--- src/rtl/updown_count_pkg.sv ---
// Shared types and constants for the bounded up/down counter controller.
package updown_count_pkg;

  typedef enum logic [1:0] {
    ST_IDLE = 2'd0,
    ST_LOAD = 2'd1,
    ST_RUN  = 2'd2,
    ST_DONE = 2'd3
  } state_e;

  localparam logic DIR_UP   = 1'b0;
  localparam logic DIR_DOWN = 1'b1;

endpackage

--- src/rtl/updown_count_core.sv ---
// Load-and-step counter: synchronous load has priority over stepping.
module updown_count_core
  import updown_count_pkg::*;
#(
  parameter int WIDTH = 4
) (
  input  logic             clk,
  input  logic             rst,
  input  logic             ld,
  input  logic [WIDTH-1:0] init,
  input  logic             en,
  input  logic             dir,
  output logic [WIDTH-1:0] q
);

  localparam logic [WIDTH-1:0] ONE = {{(WIDTH-1){1'b0}}, 1'b1};

  logic [WIDTH-1:0] q_q, q_d;

  always_comb begin
    q_d = q_q;
    if (ld) begin
      q_d = init;
    end else if (en) begin
      q_d = (dir == DIR_DOWN) ? (q_q - ONE) : (q_q + ONE);
    end
  end

  always_ff @(posedge clk or negedge rst) begin
    if (!rst) begin
      q_q <= '0;
    end else begin
      q_q <= q_d;
    end
  end

  assign q = q_q;

endmodule

--- src/rtl/updown_count_ctrl.sv ---
// Sequencing controller: captures bound/direction, steps the counter core on
// qualified ticks until the terminal count, then pulses done or auto-reloads.
module updown_count_ctrl
  import updown_count_pkg::*;
#(
  parameter int WIDTH = 4
) (
  input  logic             clk,
  input  logic             rst,
  input  logic             start,
  input  logic             stop,
  input  logic             dir,
  input  logic [WIDTH-1:0] load_val,
  input  logic             auto_reload,
  input  logic             tick,
  output logic [WIDTH-1:0] q,
  output logic             busy,
  output logic             tc,
  output logic             done
);

  state_e           state_q, state_d;
  logic             dir_r_q, dir_r_d;
  logic [WIDTH-1:0] target_q, target_d;

  logic             core_ld;
  logic [WIDTH-1:0] core_init;
  logic             core_en;
  logic             at_target;

  assign at_target = (q == target_q);

  always_comb begin
    state_d   = state_q;
    dir_r_d   = dir_r_q;
    target_d  = target_q;
    core_ld   = 1'b0;
    core_init = '0;
    core_en   = 1'b0;
    case (state_q)
      ST_IDLE: begin
        if (start) state_d = ST_LOAD;
      end
      ST_LOAD: begin
        // The counter is initialised even when stop aborts the load.
        dir_r_d   = dir;
        core_ld   = 1'b1;
        core_init = (dir == DIR_DOWN) ? load_val : '0;
        target_d  = (dir == DIR_DOWN) ? '0 : load_val;
        state_d   = stop ? ST_IDLE : ST_RUN;
      end
      ST_RUN: begin
        if (stop) begin
          state_d = ST_IDLE;
        end else if (at_target) begin
          state_d = ST_DONE;
        end else if (tick) begin
          core_en = 1'b1;
        end
      end
      ST_DONE: begin
        if (stop) begin
          state_d = ST_IDLE;
        end else if (auto_reload) begin
          state_d = ST_LOAD;
        end else begin
          state_d = ST_IDLE;
        end
      end
      default: state_d = ST_IDLE;
    endcase
  end

  always_ff @(posedge clk or negedge rst) begin
    if (!rst) begin
      state_q  <= ST_IDLE;
      dir_r_q  <= DIR_UP;
      target_q <= '0;
    end else begin
      state_q  <= state_d;
      dir_r_q  <= dir_r_d;
      target_q <= target_d;
    end
  end

  updown_count_core #(
    .WIDTH(WIDTH)
  ) u_core (
    .clk (clk),
    .rst (rst),
    .ld  (core_ld),
    .init(core_init),
    .en  (core_en),
    .dir (dir_r_q),
    .q   (q)
  );

  assign busy = (state_q != ST_IDLE);
  assign tc   = (state_q == ST_RUN) && at_target;
  assign done = (state_q == ST_DONE);

endmodule

--- config.mk ---
export PLATFORM = asap7
export DESIGN_NAME = updown_count_ctrl
export DESIGN_NICKNAME = d
export VERILOG_FILES = /design/src/rtl/updown_count_pkg.sv /design/src/rtl/updown_count_core.sv /design/src/rtl/updown_count_ctrl.sv
export SDC_FILE = /design/constraint.sdc
export NUM_CORES = 1
export LEC_CHECK = 0
export ABC_CLOCK_PERIOD_IN_PS = 850
export BUFFER_PORTS_ARGS = -buffer_cell BUFx4_ASAP7_75t_R
export CAP_MARGIN = 20
export CORE_MARGIN = 3
export CORE_UTILIZATION = 56
export CORNER = TC
export DETAILED_ROUTE_END_ITERATION = 7
export GPL_ROUTABILITY_DRIVEN = 0
export PLACE_DENSITY = 0.94
export SLEW_MARGIN = 20
export SYNTH_ARGS = -nofsm -noshare
export SYNTH_HDL_FRONTEND = slang
export SYNTH_SLANG_ARGS = --single-unit
--- constraint.sdc ---
# times in ps, capacitances in fF
create_clock -name clk -period 850 [get_ports clk]
set_clock_uncertainty 20 [all_clocks]
set_input_delay 170 -clock clk [delete_from_list [all_inputs] [get_ports clk]]
set_output_delay 170 -clock clk [all_outputs]
set_load 2 [all_outputs]
==> flow_summary.toml, run 1 <==
[yosys]
syn_inst = 72
synth_seq_cells = 11
yosysSeqAreaShare_pct = 42.00
yosys_warnings = 1
avgSynthCellArea_um2 = 0.1379
synth.distinct_cells = 22
syn_area_um2 = 9.929

[routing]
dr.pass1.iters = 4
postRouteWirelength_um = 209
ant_nets = 0
viasPerCell = 5.531
vias = 719
drt-m2-wl_um = 62
drtIter0Drc = 23
dr_wl_m3_um = 98
remaining_drc_errors = 0
wire_per_inst_um = 1.608
wl_m4_um = 31

[clocking]
clock_latency_ps = 40
tritoncts = "done"
cts-root-buf = "BUFx2"
clk_pin_slew_ps = 20
cts_buffers = 3
clock_path_buffers = 2
clkSinkCount = 11
cts_max_level = 1
post_cts_resized = 0
cts_hold_buf = 0
cts_setup_buffers = 0

[placement]
dpl.hpwl_um = 184.3
io_buffers = 17

[sta]
clock.fmax_mhz = 2208
fin_crit_sh_pct = 53.29
setup_tns_ps = 0
setup_viol = 0
finalHoldViolations = 0
relSlewSlack_pct = 75.97
rsz0062_at_grt = "false"
drv_slew = 0
fin_crit_ps = 453.0
tightest_slew_ps = 76.90

[critical_path]
crit_slowest_cell = "DFFASRHQNx1"
critPathLaunchType = "flop"
crit_arrival_ps = 263
crit_fanout = 6
critPathCaptureType = "output port"
cp_cell_sequence = "XOR2x2 -> OR4x2 -> NOR2x1 -> BUFx4"
path_buf_inv = 1
critical_path.max_stage_delay_ps = 84
worstSetupPathType = "flop to output port"
critical_path.top_delay_family = "flip-flops"
worstPathRequired_ps = 660

[floorplan]
fp.dieH_um = 10.21
core_area_um2 = 15.72
ios = 18
fp-row-count = 14
start_util_pct = 63.17
die_x_um = 10.21
dieArea_um2 = 104.2

[finish]
syn_to_final_growth_pct = 32.31
fillCellCount = 75
layout_commonest_cell = "BUFx4"
drive_gt1_share_pct = 34.31
antenna_cells = 0
final_nets = 115
final_cell_mix = "17 x BUFx4, 13 x INVx1, 11 x DFFASRHQNx1, 11 x TIEHIx1"

[run_status]
status = "completed"

[global_routing]
m4_usage_pct = 1.937
grt_use_total_pct = 2.679
m3_usage_pct = 4.866
grt-busiest-layer = "M3"
grt_pass1_vias = 716
grt_max_degree = 12
grtUsagem2_pct = 4.854
grt_pass1_wl_um = 342
grt_overflow = 0

[power_and_ir_drop]
p_per_area_mw_per_mm2 = 6870
p_leak_uw = 0.009179
irDropWorstVdd_uv = 2160
power_uw = 90.24

[worst_hold_path]
min_path_type = "flop to flop"

[flow_run]
maxCapViolCount = 0
through the flow:
stage	area (um2)	instances	worst slack, ps	hold slack, ps	utilization (%)
floorplan	10.37	82	471.4	37.90	-
global placement	12.85	126	447.9	40.59	81.73
detailed placement	12.85	126	444.0	40.37	81.73
CTS	13.14	130	396.5	39.55	83.58
global route	13.14	130	386.6	41.69	83.58
finish	13.14	130	397.0	39.69	83.58
power by group:
part / switching, uW / internal, uW / total [uW]
combinational: 20.5 / 27.5 / 48.0
clock: 4.92 / 4.76 / 9.67
sequential: 9.59 / 23.0 / 32.6
total: 35.0 / 55.2 / 90.2
cell families after synthesis:
kind of cell / synth area share, %
compound gates: 15.71
other cells: 0.4405
simple gates: 20.26
xor+xnor: 13.07
flops: 42.00
fa+ha+maj: 2.056
buf+inv: 6.461
registers in the layout, indices dropped and copies added (netlist names):
| register | flops |
|---|---|
| dir_r_q | 1 |
| state_q | 2 |
| target_q | 4 |
| u_core.q | 4 |
area by class of cell:
class	instances	area, um2	share of cell area (%)
Timing Repair Buffer	17	1.735	13.21
Tie cell	11	0.4811	3.663
Clock buffer	4	0.2916	2.220
Inverter	13	0.5686	4.329
Multi-Input combinational cell	46	5.074	38.62
Sequential cell	11	4.170	31.74
Tap cell	28	0.8165	6.215
metal layers:
metal | up-vias | part of all wire [%]
M7 | - | 0
M6 | 0 | 0
M5 | 0 | 8.1
M4 | 15 | 15
M3 | 44 | 47
M2 | 379 | 30
M1 | 281 | -
cells in the mapped netlist:
cell type	n	share of area (%)
OR3x1	4	3.5
INVx1	13	5.7
AND3x1	6	5.3
AO21x1	6	5.3
XNOR2x2	3	4.8
NOR2x1	3	2.6
TIEHIx1	1	0.44
OAI21x1	4	4.7
XNOR2x1	1	1.8
AOI21x1	2	2.3
DFFASRHQNx1	11	42
XOR2x2	4	6.5
AO32x1	1	1.2
AND2x2	3	2.6
FAx1	1	2.1
NAND2x1	2	1.8
AO21x2	1	1.0
OA211x2	1	1.2
BUFx2	1	0.73
OR4x2	1	1.2
AND4x1	2	2.1
AND4x2	1	1.2
worst reg2reg max path: stages, from the launching register on:
cell         delay [ps]
DFFASRHQNx1          86
XOR2x2               40
OR4x2                55
OA211x2              46
XNOR2x1              14
AO21x2               24
path summary, 6_finish.rpt:
check | from | endpoint | slack [ps] | cells after the start
setup / recovery | u_core.q[0] | tc | 397 | 4
hold / removal | target_q[3] | target_q[3] | 40 | 1
setup reg to reg | u_core.q[1] | u_core.q[3] | 549 | 5
hold reg to reg | target_q[3] | target_q[3] | 40 | 1
max in group asynchronous | rst | target_q[0] | 688 | 1
min in group asynchronous | rst | target_q[3] | 107 | 1
Note: power is estimated with default switching activity, not from simulation.
==> run 2: changes to the inputs <==
--- a/config.mk
+++ b/config.mk
@@ -5,15 +5,15 @@
 export SDC_FILE = /design/constraint.sdc
 export NUM_CORES = 1
 export LEC_CHECK = 0
-export ABC_CLOCK_PERIOD_IN_PS = 850
+export ABC_CLOCK_PERIOD_IN_PS = 440
 export BUFFER_PORTS_ARGS = -buffer_cell BUFx4_ASAP7_75t_R
 export CAP_MARGIN = 20
 export CORE_MARGIN = 3
-export CORE_UTILIZATION = 56
+export CORE_UTILIZATION = 52
 export CORNER = TC
 export DETAILED_ROUTE_END_ITERATION = 7
 export GPL_ROUTABILITY_DRIVEN = 0
-export PLACE_DENSITY = 0.94
+export PLACE_DENSITY = 0.89
 export SLEW_MARGIN = 20
 export SYNTH_ARGS = -nofsm -noshare
 export SYNTH_HDL_FRONTEND = slang
==> constraint.sdc (replaced) <==
# times in ps, capacitances in fF
create_clock -name clk -period 440 [get_ports clk]
set_clock_uncertainty 20 [all_clocks]
set_input_delay 88 -clock clk [delete_from_list [all_inputs] [get_ports clk]]
set_output_delay 88 -clock clk [all_outputs]
set_load 2 [all_outputs]
==> run 2 against run 1 <==
Effect of this change: final area rose by 0.44%; first-iteration DRC count rose by 17%; sequential power rose by 92%; non-clock buffer count did not move; power rose by 92%; wire length fell by 2.4%; clock power rose by 93%; register-to-register slack got worse by 410 ps; highest routed layer unchanged; largest cell class unchanged; worst hold slack got worse by 15 ps; count of clock-buffer cells in the layout did not move; sequential cell count did not move; global-route usage fell by 0.33 points.
==> flow_summary.toml, run 2 (synthesized netlist as in run 1, its figures left out) <==
[floorplan]
ios = 18
dieArea_um2 = 107.5
fp-row-count = 15
die_x_um = 10.37
fp.dieH_um = 10.37
start_util_pct = 56.75
core_area_um2 = 17.50

[routing]
remaining_drc_errors = 0
ant_nets = 0
dr_wl_m3_um = 87
wl_m4_um = 30
postRouteWirelength_um = 204
wire_per_inst_um = 1.545
viasPerCell = 5.402
vias = 713
dr.pass1.iters = 2
drt-m2-wl_um = 64
drtIter0Drc = 27

[finish]
syn_to_final_growth_pct = 32.89
fillCellCount = 95
final_cell_mix = "17 x BUFx4, 13 x INVx1, 11 x DFFASRHQNx1, 11 x TIEHIx1"
final_nets = 115
finalInstanceArea_um2 = 13.19
drive_gt1_share_pct = 34.31
antenna_cells = 0
layout_commonest_cell = "BUFx4"

[sta]
setup_viol = 0
hold_slack_ps = 24.76
tightest_slew_ps = 77.06
setup_tns_ps = 0
finalHoldViolations = 0
fin_crit_ps = 369.5
relSlewSlack_pct = 75.92
drv_slew = 0
fin_crit_sh_pct = 83.98
rsz0062_at_grt = "false"
clock.fmax_mhz = 2706

[power_and_ir_drop]
p_leak_uw = 0.009179
irDropWorstVdd_uv = 5620
combPwrFrac_pct = 53.1
internal-power_uw = 106.6
p_per_area_mw_per_mm2 = 13160
pwr-share-seq_pct = 36.1
p_sw_share_pct = 38.60
clock_power_share_pct = 10.8
switchingPower_uw = 67.05

[clocking]
tritoncts = "done"
clk_pin_slew_ps = 20
clock_latency_ps = 40
clock_path_buffers = 2
cts_buffers = 3
post_cts_resized = 0
cts-root-buf = "BUFx2"
cts_max_level = 1
cts_setup_buffers = 0
cts_hold_buf = 0
clkSinkCount = 11

[worst_hold_path]
min_path_type = "primary input to asynchronous set/reset pin"

[placement]
dpl.hpwl_um = 178.4
io_buffers = 17
placed_cell_area_um2 = 12.90

[global_routing]
grt_use_total_pct = 2.346
grt_pass1_wl_um = 320
grt_max_degree = 12
grt_overflow = 0
grt_pass1_vias = 685

[critical_path]
critical_path.max_stage_delay_ps = 85
critPathLaunchType = "flop"
path_buf_inv = 1
worstPathRequired_ps = 332
worstSetupPathType = "flop to output port"
critPathCaptureType = "output port"
crit_fanout = 6
cp_cell_sequence = "XOR2x2 -> OR4x2 -> NOR2x1 -> BUFx4"
critical_path.top_delay_family = "flip-flops"
crit_arrival_ps = 262
crit_slowest_cell = "DFFASRHQNx1"

[flow_run]
maxCapViolCount = 0

[run_status]
status = "completed"
run 2: cell counts in the layout (fill, tap and decap cells not counted):
No cell type changed its count.
run 2: path summary, 6_finish.rpt:
check	end	depth (start not counted)	from	slack (ps)
min in group clk	target_q[3]	1	target_q[3]	40
min	u_core.q[3]	1	rst	25
max in group asynchronous	state_q[0]	1	rst	360
max	tc	4	u_core.q[1]	70
max reg2reg	u_core.q[3]	5	u_core.q[0]	140
min reg2reg	target_q[3]	1	target_q[3]	40
run 2: cell type report:
type	instances	area, um2	area share [%]
repair buffers	17	1.735	13.15
clock buffers	4	0.2916	2.210
inverters	13	0.5686	4.309
tie cells	11	0.4811	3.646
well taps	30	0.8748	6.630
flip-flops and latches	11	4.170	31.60
multi-input cells	46	5.074	38.45
run 2: layer usage:
metal / global-route usage [%] / share of wire, %
M2: 4.228 / 31
M3: 4.017 / 43
M4: 1.323 / 15
M5: 2.111 / 10
M6: 0 / 0
M7: 0 / 0
run 2: power groups by stage:
stage,clock [uW],combinational [uW],sequential [uW]
3_5_place_dp,0,92.9,63.6
2_1_floorplan,0,72.3,61.2
3_3_place_gp,0,91.9,62.8
6_report,18.7,92.3,62.7
5_1_grt,19.9,97.5,63.7
4_1_cts,18.8,93.2,62.8
run 2: stage by stage:
| step | utilization (%) | cells | worst slack [ps] | total power (uW) |
|---|---|---|---|---|
| after floorplan | - | 82 | 143.4 | 133.5 |
| after global placement | 73.75 | 128 | 119.7 | 154.7 |
| after detailed placement | 73.75 | 128 | 116.5 | 156.5 |
| after CTS | 75.42 | 132 | 69.98 | 174.8 |
| after global routing | 75.42 | 132 | 63.44 | 181.0 |
| final | 75.42 | 132 | 70.49 | 173.7 |
==> run 3: changes to the inputs <==
--- a/config.mk
+++ b/config.mk
@@ -5,15 +5,17 @@
 export SDC_FILE = /design/constraint.sdc
 export NUM_CORES = 1
 export LEC_CHECK = 0
-export ABC_CLOCK_PERIOD_IN_PS = 440
+export ABC_AREA = 1
+export ABC_CLOCK_PERIOD_IN_PS = 320
 export BUFFER_PORTS_ARGS = -buffer_cell BUFx4_ASAP7_75t_R
 export CAP_MARGIN = 20
+export CORE_ASPECT_RATIO = 1.2
 export CORE_MARGIN = 3
-export CORE_UTILIZATION = 52
+export CORE_UTILIZATION = 48
 export CORNER = TC
 export DETAILED_ROUTE_END_ITERATION = 7
 export GPL_ROUTABILITY_DRIVEN = 0
-export PLACE_DENSITY = 0.89
+export PLACE_DENSITY = 0.87
 export SLEW_MARGIN = 20
 export SYNTH_ARGS = -nofsm -noshare
 export SYNTH_HDL_FRONTEND = slang
==> constraint.sdc (replaced) <==
# times in ps, capacitances in fF
create_clock -name clk -period 320 [get_ports clk]
set_clock_uncertainty 20 [all_clocks]
set_input_delay 64 -clock clk [delete_from_list [all_inputs] [get_ports clk]]
set_output_delay 64 -clock clk [all_outputs]
set_load 2 [all_outputs]
==> run 3 against run 2 <==
Effect of this change: sequential cell count did not move; combinational power rose by 130%; count of clock-buffer cells in the layout did not move; sequential power rose by 35%; worst setup slack got worse by 58 ps; non-clock buffer count rose by 4; clock power rose by 41%; via count rose by 9.1%; critical path type unchanged.
==> flow_summary.toml, run 3 <==
[critical_path]
ff2ff_path_depth = 5
crit_arrival_ps = 224
reg2reg_to = "u_core.q[1]"
reg2reg_slack_ps = 47
worstSetupPathType = "flop to output port"
reg2reg_from = "state_q[1]"
critPathCaptureType = "output port"
worstPathRequired_ps = 236
crit_fanout = 3
critPathLaunchType = "flop"

[sta]
drv_slew = 0
fin_crit_ps = 307.5
fin_crit_sh_pct = 96.11
setup_viol = 0
timing.final.ws_setup_ps = 12.46
relSlewSlack_pct = 70.12
clock.fmax_mhz = 3252
rsz0062_at_grt = "false"
hold_slack_ps = 15.49
setup_tns_ps = 0
finalHoldViolations = 0
tightest_slew_ps = 95.61

[worst_hold_path]
min_path_type = "primary input to asynchronous set/reset pin"

[yosys]
ys_top_cells_by_count = "12 x INVx1, 11 x DFFASRHQNx1, 7 x NAND2x1, 7 x OAI21x1, 5 x NOR2x1"
synth_top_area_share_pct = 39.34
yosysSeqAreaShare_pct = 39.34
yosysMostFrequentCell = "INVx1"
synth.distinct_cells = 19
synth_seq_cells = 11
async_reset_ff_share_pct = 100.0
avgSynthCellArea_um2 = 0.1395
syn_area_um2 = 10.60
yosys-top-cells-area = "DFFASRHQNx1 39%, OAI21x1 7.7%, XOR2x1 6.6%"
synth_area_leader_cell = "DFFASRHQNx1"
yosys_warnings = 1
synthFlopType = "DFFASRHQNx1"
syn_inst = 76

[routing]
postRouteWirelength_um = 237
vias = 778
drtIter0Drc = 29
viasPerCell = 5.293
dr_wl_m3_um = 114
wire_per_inst_um = 1.612
ant_nets = 0
drt-m2-wl_um = 72
remaining_drc_errors = 0
dr.pass1.iters = 2
wl_m4_um = 30

[floorplan]
ios = 18
die_x_um = 10.29
core_area_um2 = 20.47
dieArea_um2 = 114.7
start_util_pct = 51.78
fp-row-count = 18
fp.dieH_um = 11.15

[global_routing]
grt_max_degree = 12
grt_pass1_wl_um = 376
grt_pass1_vias = 785
grt_use_total_pct = 2.657
grt_overflow = 0

[placement]
io_buffers = 17
place_ws_ps = 43.99
dpl.hpwl_um = 201.4

[power_and_ir_drop]
p_leak_uw = 0.009527
power_uw = 320.6
irDropWorstVdd_uv = 6814
p_per_area_mw_per_mm2 = 22190

[finish]
drive_gt1_share_pct = 31.53
layout_commonest_cell = "BUFx4"
fin_util_pct = 70.58
final_nets = 124
antenna_cells = 0
syn_to_final_growth_pct = 36.31
final_cell_mix = "17 x BUFx4, 12 x INVx1, 11 x DFFASRHQNx1, 11 x TIEHIx1"

[clocking]
post_cts_resized = 0
cts_buffers = 3
clock_latency_ps = 40
clk_pin_slew_ps = 21
cts_max_level = 1
clock_path_buffers = 2
clkSinkCount = 11
cts-root-buf = "BUFx2"
tritoncts = "done"

[run_status]
status = "completed"

[flow_run]
maxCapViolCount = 0
run 3: timing repair:
action | in CTS | in global routing
setup buffers | 1 | 1
hold buffers | 1 | 0
hold endpoints to repair | 2 | 0
endpoints found under the setup margin | 1 | 1
run 3: layer usage:
| metal | up-vias | part of all wire (%) | track usage [%] |
|---|---|---|---|
| M1 | 293 | - | - |
| M2 | 420 | 30 | 4.349 |
| M3 | 50 | 48 | 5.079 |
| M4 | 15 | 13 | 1.916 |
| M5 | 0 | 8.4 | 1.798 |
| M6 | 0 | 0 | 0 |
| M7 | - | 0 | 0 |
run 3: per-stage QoR:
step / instances / area [um2]
final: 147 / 14.45
after global routing: 147 / 14.45
after CTS: 146 / 14.36
after detailed placement: 140 / 13.91
after global placement: 140 / 13.91
after floorplan: 86 / 11.04
run 3: logic make-up after synthesis:
group                      share of synthesized area [%]
adders and majority gates                          1.926
DFF                                                39.34
xor gates and xnor gates                           12.65
AOI/OAI and AO/OA                                  21.46
other                                             0.4127
and+or+nand+nor                                    18.16
buffers and inverters                              6.052
run 3: critical path, cell delays in order, from the launching register on:
cell and delay [ps]:
DFFASRHQNx1 75, XOR2x1 33, NOR2x1 18, AND4x1 30, BUFx4 26
run 3: how the worst max path moves through the flow:
stage / endpoint / slack, ps / cells past startpoint / startpoint
detailed placement: u_core.q[1] / 44 / 6 / u_core.q[1]
global placement: u_core.q[1] / 47 / 6 / u_core.q[1]
floorplan: u_core.q[0] / 53 / 6 / u_core.q[0]
finish: tc / 12 / 4 / u_core.q[3]
CTS: tc / 6 / 4 / u_core.q[2]
global route: tc / 4 / 4 / u_core.q[3]
run 3: report_power, final:
group | leakage, uW | switching [uW] | internal [uW]
sequential | 0.00180 | 21.6 | 63.1
combinational | 0.00745 | 109 | 101
clock | 0.000273 | 13.6 | 12.7
run 3: final cells by class:
class	instances	area, um2
Clock buffer	4	0.2916
Sequential cell	11	4.170
Tap cell	36	1.050
Inverter	14	0.6415
Fill cell	108	6.022
Multi-Input combinational cell	50	5.745
Tie cell	11	0.4811
Timing Repair Buffer	21	2.070
